**src/rtl/sr_btn_ctrl.sv**
```systemverilog
// sr_btn_ctrl: turns two raw, bouncy pushbuttons into clean single-cycle
// set/reset commands for sr_ff. The set and reset channels each get their own
// synchronizer, debouncer and rising-edge detector. Simultaneous presses are
// arbitrated with reset taking priority, and every issued command is counted.
module sr_btn_ctrl #(
  parameter int SYNC_STAGES     = 2,
  parameter int DEBOUNCE_CYCLES = 16,
  parameter int CNT_W           = 8
) (
  input  logic             clk,
  input  logic             rst_n,
  input  logic             btn_set,
  input  logic             btn_rst,
  input  logic             en,
  output logic [1:0]       s,
  output logic [1:0]       r,
  output logic             conflict,
  output logic [CNT_W-1:0] cmd_count
);

  // Debounce counter width: ceil(log2(DEBOUNCE_CYCLES)), never less than 1 bit.
  localparam int CW = (DEBOUNCE_CYCLES > 1) ? $clog2(DEBOUNCE_CYCLES) : 1;
  localparam logic [CW-1:0] DB_LAST = CW'(DEBOUNCE_CYCLES - 1);

  // Channel 0 is the set button and channel 1 is the reset button.
  logic [1:0]                  btn_raw;
  logic [1:0][SYNC_STAGES-1:0] sync_q, sync_d;
  logic [1:0]                  sync_lvl;
  logic [1:0][CW-1:0]          dbcnt_q, dbcnt_d;
  logic [1:0]                  db_q, db_d;
  logic [1:0]                  db_dly_q;
  logic [1:0]                  press;

  logic [1:0]       s_q, s_d;
  logic [1:0]       r_q, r_d;
  logic             conflict_q, conflict_d;
  logic [CNT_W-1:0] count_q, count_d;

  assign btn_raw = {btn_rst, btn_set};

  // Shift each raw button into its synchronizer chain; the top bit is the synchronized level.
  always_comb begin
    sync_d   = sync_q;
    sync_lvl = '0;
    for (int ch = 0; ch < 2; ch++) begin
      sync_d[ch]   = {sync_q[ch][SYNC_STAGES-2:0], btn_raw[ch]};
      sync_lvl[ch] = sync_q[ch][SYNC_STAGES-1];
    end
  end

  // The stable level follows the synchronized level only after it has differed for DEBOUNCE_CYCLES cycles in a row.
  always_comb begin
    db_d    = db_q;
    dbcnt_d = dbcnt_q;
    for (int ch = 0; ch < 2; ch++) begin
      if (sync_lvl[ch] == db_q[ch]) begin
        dbcnt_d[ch] = '0;
      end else if (dbcnt_q[ch] == DB_LAST) begin
        db_d[ch]    = sync_lvl[ch];
        dbcnt_d[ch] = '0;
      end else begin
        dbcnt_d[ch] = dbcnt_q[ch] + CW'(1);
      end
    end
  end

  // A press is a rising edge of the debounced level; releases are ignored.
  assign press = db_q & ~db_dly_q;

  // Build the command for the output register; reset wins when both buttons are pressed at once, as sr_ff does.
  always_comb begin
    s_d        = 2'b00;
    r_d        = 2'b00;
    conflict_d = 1'b0;
    count_d    = count_q;
    if (en) begin
      if (press[1]) begin
        r_d        = 2'b01;
        conflict_d = press[0];
      end else if (press[0]) begin
        s_d = 2'b01;
      end
      if (|press) begin
        count_d = count_q + CNT_W'(1);
      end
    end
  end

  // All state registers; an asynchronous reset clears every one of them.
  always_ff @(posedge clk or negedge rst_n) begin
    if (!rst_n) begin
      sync_q     <= '0;
      dbcnt_q    <= '0;
      db_q       <= '0;
      db_dly_q   <= '0;
      s_q        <= 2'b00;
      r_q        <= 2'b00;
      conflict_q <= 1'b0;
      count_q    <= '0;
    end else begin
      sync_q     <= sync_d;
      dbcnt_q    <= dbcnt_d;
      db_q       <= db_d;
      db_dly_q   <= db_q;
      s_q        <= s_d;
      r_q        <= r_d;
      conflict_q <= conflict_d;
      count_q    <= count_d;
    end
  end

  assign s         = s_q;
  assign r         = r_q;
  assign conflict  = conflict_q;
  assign cmd_count = count_q;

endmodule
```
**config.mk**
```make
export PLATFORM = asap7
export DESIGN_NAME = sr_btn_ctrl
export DESIGN_NICKNAME = d
export VERILOG_FILES = /design/src/rtl/sr_btn_ctrl.sv
export SDC_FILE = /design/constraint.sdc
export NUM_CORES = 1
export LEC_CHECK = 0
export BUFFER_PORTS_ARGS = -buffer_cell BUFx2_ASAP7_75t_R
export CORE_MARGIN = 2
export CORE_UTILIZATION = 30
export CORNER = TC
export DETAILED_ROUTE_END_ITERATION = 10
export PLACE_DENSITY = 0.52
export SLEW_MARGIN = 20
export SYNTH_ARGS = -nofsm -noshare
export SYNTH_HDL_FRONTEND = slang
export SYNTH_SLANG_ARGS = --single-unit
```
**constraint.sdc**
```tcl
# times in ps, capacitances in fF
create_clock -name clk -period 355 [get_ports clk]
set_input_delay 71 -clock clk [delete_from_list [all_inputs] [get_ports clk]]
set_output_delay 71 -clock clk [all_outputs]
set_load 1 [all_outputs]
```
==> results.md, run 1 <==
* Worst clock skew at 4.07 ps
* Area growth from synthesis to layout at 23.7%
* Setup TNS at 0 ps
* RSZ-0062 raised after global routing: false
* Grt ovf at 0
* Final Critical Period at 245 ps
* CP Max Fanout at 3
* Die X at 11.4 um
* Vias per inst at 4.63
* Clock tree buffer depth at 2
* Final Net Count at 147
* Slew @ Worst Pin at 115 ps
* DR vias at 893
* GRT Util Overall at 0.0231
* Synth Cell Area at 16.6 um2
* Post-CTS setup buffer count at 0
* Pre-CTS WS at 123 ps
* Fmax at 4080 MHz
* Seq/Total Area, Yosys at 0.616
* Hold path depth at 1
* DP HPWL at 189 um
* Share of layout cells above drive strength 1 at 0.319
* Drt initial violations at 7
* Final core occ at 0.399
* Most frequent cells in the layout: DFFASRHQNx1, TIEHIx1, BUFx2, INVx1, AND3x1
* # diodes at 0
* Setup CP Type: flip-flop to output port
* Port bufs at 15
* Critical path arrival at 174 ps
* R2R Path End: cmd_count[7]
* 1st-pass router iterations at 2
* Number of global-route vias before repair at 858
* Num CTS Buffers at 3
* Initial Utilization at 0.322
* Skew-Pair Late Insertion Delay at 49 ps
* Crit end category: output port
* Placement Cell Area at 20.3 um2
* Class of the worst hold path: primary input to flip-flop
* First-pass GRT wire length at 401 um
* Worst endpoint required time at 284 ps
* Drc violations at 0
* P_leak at 0.0141 uW
* Status: finished, final reports clean
* Setup crit start kind: flip-flop
* Period utilization at 0.691
* Final Routed Wirelength at 234 um
* Worst R2R Start: db_q[1]
* Design Power at 119 uW
* Clock Sinks at 27
* Cts repair resizes at 0
* Syn Inst Count at 97
* Maxcap violations at 0
* Io pins at 18
* Die height at 11.4 um
* Fin area at 20.6 um2
* Slew Limit Fails at 0
* Worst VDD drop at 1300 uV
* Min-Delay Startpoint: btn_set
* Distinct cells, synth at 21
* H-Tree Depth at 1
* FF+latch count, synth at 27
* Yosys warnings at 1
* Die area at 131 um2
* Setup slack, reg-to-reg at 120 ps
* Clk slew on worst S/H paths at 41 ps
* Cells on worst reg2reg path at 5
* Final setup viols at 0
* Pin count of the biggest net entering global routing at 28
* CTS tree: built
* Final Hold Fails at 0
* Core Box Area at 51.6 um2
* Setup ws final at 110 ps
* Row cnt at 26
* Root buf cell: BUFx2
* Post-synth ARST share at 1.00
* Slew Limit Headroom at 0.640
* Worst Hold Path EP: sync_d[1]
* Post-route ant nets at 0
* Routability cong. at 0.528
* Post-synth top flop: DFFASRHQNx1
* Hold-fix buffers at CTS at 0
* Wire per inst at 1.21 um
* PD cells at 5780 nW/um2
* Syn_area_per_cell at 0.171 um2
==> power breakdown <==
part	leakage (uW)	switching, uW	internal, uW
Clock	0.000273	24.6	11.6
Sequential	0.00452	3.01	65.7
Combinational	0.00930	7.54	6.40
Total	0.0141	35.1	83.7
==> metal layers <==
| metal | vias up | GRT usage | wire length [um] |
|---|---|---|---|
| M4 | 8 | 0.0122 | 14 |
| M3 | 30 | 0.0456 | 113 |
| M7 | - | 0 | 0 |
| M6 | 0 | 0 | 0 |
| M1 | 344 | - | - |
| M5 | 0 | 0.00551 | 5 |
| M2 | 511 | 0.0493 | 101 |
==> through the flow <==
| step | hold slack (ps) | cells |
|---|---|---|
| floorplan | 46.6 | 124 |
| global placement | 47.1 | 189 |
| detailed placement | 47.0 | 189 |
| CTS | 11.6 | 193 |
| global route | 8.09 | 193 |
| finish | 13.3 | 193 |
==> Yosys cell counts, types with 3 or more instances <==
cell type / instances / area share
NAND2x1: 4 / 0.021
AND2x2: 7 / 0.037
XOR2x2: 4 / 0.039
OA21x2: 3 / 0.018
XNOR2x2: 4 / 0.039
AND3x1: 8 / 0.042
INVx1: 17 / 0.045
OR3x1: 3 / 0.016
DFFASRHQNx1: 27 / 0.62
XNOR2x1: 3 / 0.032
==> kinds of logic after synthesis <==
group | share of synthesized area
simple gates | 0.161
other cells | 0.00526
xor+xnor | 0.109
buf+inv | 0.0623
compound gates | 0.0465
flops | 0.616
==> worst max-delay path: stages (launching register included) <==
cell and delay (ps):
DFFASRHQNx1 79, INVx1 22, BUFx2 23
==> worst max-delay path by stage <==
stage,endpoint,depth (start not counted),start
floorplan,cmd_count[7],5,db_q[1]
CTS,cmd_count[3],2,cmd_count[3]
global placement,cmd_count[7],5,cmd_count[2]
finish,cmd_count[3],2,cmd_count[3]
detailed placement,cmd_count[7],5,cmd_count[2]
global route,cmd_count[3],2,cmd_count[3]
==> sequential cells by signal, indices dropped and copies added, names as in the netlist, 2 cells and up <==
| signal | cells |
|---|---|
| cmd_count | 8 |
| dbcnt_q | 8 |
| sync_d | 2 |
| db_dly_q | 2 |
| db_q | 2 |
| sync_lvl | 2 |
==> cell type report <==
class | instances | area (um2)
fillers | 268 | 31.0
flip-flops and latches | 27 | 10.2
multi-input cells | 47 | 5.26
well taps | 52 | 1.52
tie cells | 29 | 1.27
repair buffers | 15 | 1.09
inverters | 19 | 0.889
clock buffers | 4 | 0.292
Note: power is estimated with default switching activity, not from simulation.
==> run 2: changes to the inputs <==
- PLACE_DENSITY: 0.52 -> 0.54
- clock period: 355 -> 220 ps (I/O delays scaled with it)
==> run 2 against run 1 <==
Core utilization up 3.6 points. Critical path depth grew 3. Final cell count increased by 11%. Total power rose by 67%. Global-route usage about the same. Sequential power grew 60%. Worst hold slack worse by 11 ps. Wire length up 4.7%. Sequential share of layout area is 4.1 points lower. First-iteration DRC count rose by 57%. Die area did not move. Setup slack worse by 110 ps. Largest cell class unchanged.
==> results.md, run 2 (synthesized netlist as in run 1, its figures left out) <==
* Status: finished, final reports clean
* Final setup viols at 0 (unchanged)
* CP peak stage delay at 76 ps (-2 ps)
* Post-route ant nets at 0 (unchanged)
* Die X at 11.4 um (unchanged)
* Maxcap violations at 0 (unchanged)
* Worst VDD drop at 2720 uV (+110%)
* Final Routed Wirelength at 245 um (+4.7%)
* Io pins at 18 (unchanged)
* Crit end category: flip-flop
* Most frequent cells in the layout: DFFASRHQNx1, TIEHIx1, BUFx2, BUFx3, INVx1
* Number of global-route vias before repair at 912 (+6.3%)
* Final Hold Fails at 0 (unchanged)
* CP max stage cell: DFFASRHQNx1
* Port bufs at 15 (unchanged)
* Setup TNS at 0 ps (unchanged)
* Core Box Area at 51.6 um2 (unchanged)
* Setup slack, reg-to-reg at 0.4 ps (-120 ps)
* # diodes at 0 (unchanged)
* Slew Limit Fails at 0 (unchanged)
* CP Buf/Inv Count at 1 (-1)
* 1st-pass router iterations at 2 (unchanged)
* Cells on worst reg2reg path at 5 (unchanged)
* Setup ws final at 0.422 ps (-109 ps)
* P_leak at 0.0179 uW (+27%)
* CP Cell Sequence: INVx3 > AND2x4 > OA211x2 > AND4x2 > XNOR2x1
* Cell total after placement at 198 (+4.8%)
* Worst endpoint required time at 251 ps (-33 ps)
* H-Tree Depth at 1 (unchanged)
* Setup crit start kind: flip-flop
* DP HPWL at 192 um (+1.3%)
* Clock Sinks at 27 (unchanged)
* RSZ-0062 raised after global routing: true
* Skew-Pair Late Insertion Delay at 51 ps (+2 ps)
* Grt ovf at 0 (unchanged)
* CP Max Fanout at 4 (+1)
* Period utilization at 0.998
* Setup CP Type: flip-flop to flip-flop
* Clk slew on worst S/H paths at 44 ps (+2 ps)
* Worst clock skew at 5.56 ps (+1.49 ps)
* Area growth from synthesis to layout at 34.9%
* Fmax at 4550 MHz
* Vias per inst at 4.48 (-3.2%)
* CTS tree: built
* Row cnt at 26 (unchanged)
* Wire per inst at 1.14 um (-5.6%)
* Drt initial violations at 11 (+4)
* Final Critical Period at 220 ps
* Num CTS Buffers at 3 (unchanged)
* First-pass GRT wire length at 408 um (+1.7%)
* R2R Path End: cmd_count[7]
* Slew @ Worst Pin at 121 ps (+5.44 ps)
* Slew Limit Headroom at 0.623 (-0.0170)
* Routability cong. at 0.505 (-4.3%)
* PD cells at 8870 nW/um2 (+54%)
* Clock tree buffer depth at 2 (unchanged)
* DR vias at 958 (+7.3%)
* Die area at 131 um2 (unchanged)
* GRT Util Overall at 0.0234 (+0.000301)
* Root buf cell: BUFx2
* Die height at 11.4 um (unchanged)
* Share of layout cells above drive strength 1 at 0.426 (+0.107)
* Final Non-Filler Cells at 214 (+11%)
* CP delay by family, top: flip-flops
* Critical path arrival at 250 ps (+76 ps)
* Pre-CTS WS at 1.53 ps (-121 ps)
* Initial Utilization at 0.322 (unchanged)
* Final Net Count at 168 (+14%)
* Drc violations at 0 (unchanged)
* Worst R2R Start: db_q[1]
* Class of the worst hold path: primary input to asynchronous set/reset pin
* Pin count of the biggest net entering global routing at 28 (unchanged)
-- run 2: changes by cell type in the layout (fill, tap and decap cells not counted) --
cell / delta
INVx2: +3
INVx1: -3
BUFx3: +20
BUFx2: +1
-- run 2: power by group --
group	total, uW	switching, uW	leakage (uW)	internal (uW)
Clock	59.7	41.0	0.000273	18.7
Combinational	29.5	14.6	0.0132	14.9
Sequential	110	3.77	0.00452	106
Total	199	59.4	0.0179	140
-- run 2: layout make-up --
| cell class | count | area [um2] |
|---|---|---|
| fill | 266 | 29.1 |
| timing repair buffer | 36 | 2.92 |
| clock buffer | 4 | 0.292 |
| tap | 52 | 1.52 |
| multi-input combinational | 47 | 5.26 |
| sequential | 27 | 10.2 |
| tie | 29 | 1.27 |
| inverter | 19 | 0.933 |
-- run 2: metrics by stage --
step	total power, uW	util	instance area, um2	hold slack [ps]
6_report	199	0.435	22.4	1.86
3_3_place_gp	139	0.408	21.1	47.1
2_1_floorplan	131	-	17.8	22.8
5_1_grt	207	0.435	22.4	2.85
3_5_place_dp	140	0.408	21.1	47.9
4_1_cts	199	0.424	21.9	1.21
-- run 2: worst max path at each step --
| stage | depth (start not counted) | endpoint | from |
|---|---|---|---|
| after floorplan | 5 | cmd_count[7] | db_q[1] |
| after global placement | 5 | cmd_count[7] | cmd_count[2] |
| after detailed placement | 5 | cmd_count[7] | cmd_count[1] |
| after CTS | 3 | cmd_count[1] | cmd_count[1] |
| after global routing | 5 | cmd_count[7] | cmd_count[2] |
| final | 5 | cmd_count[7] | db_q[1] |
-- run 2: what timing repair did --
action / in CTS / in global routing
setup buffers: 4 / 4
pin swaps: 0 / 3
hold buffers: 2 / 2
resized for setup: 2 / 4
hold endpoints to repair: 2 / 2
endpoints found under the setup margin: 4 / 6
-- run 2: per-layer routing --
layer / up-vias / track usage / wire length [um]
M7: - / 0 / 0
M6: 0 / 0 / 0
M5: 0 / 0.00398 / 3
M4: 9 / 0.0122 / 15
M3: 23 / 0.0483 / 129
M2: 542 / 0.0489 / 96
M1: 384 / - / -
-- run 2: worst reg2reg max path, stage delays in order (launching register included) --
cell	delay (ps)
DFFASRHQNx1	76
INVx3	13
AND2x4	20
OA211x2	30
AND4x2	38
XNOR2x1	22
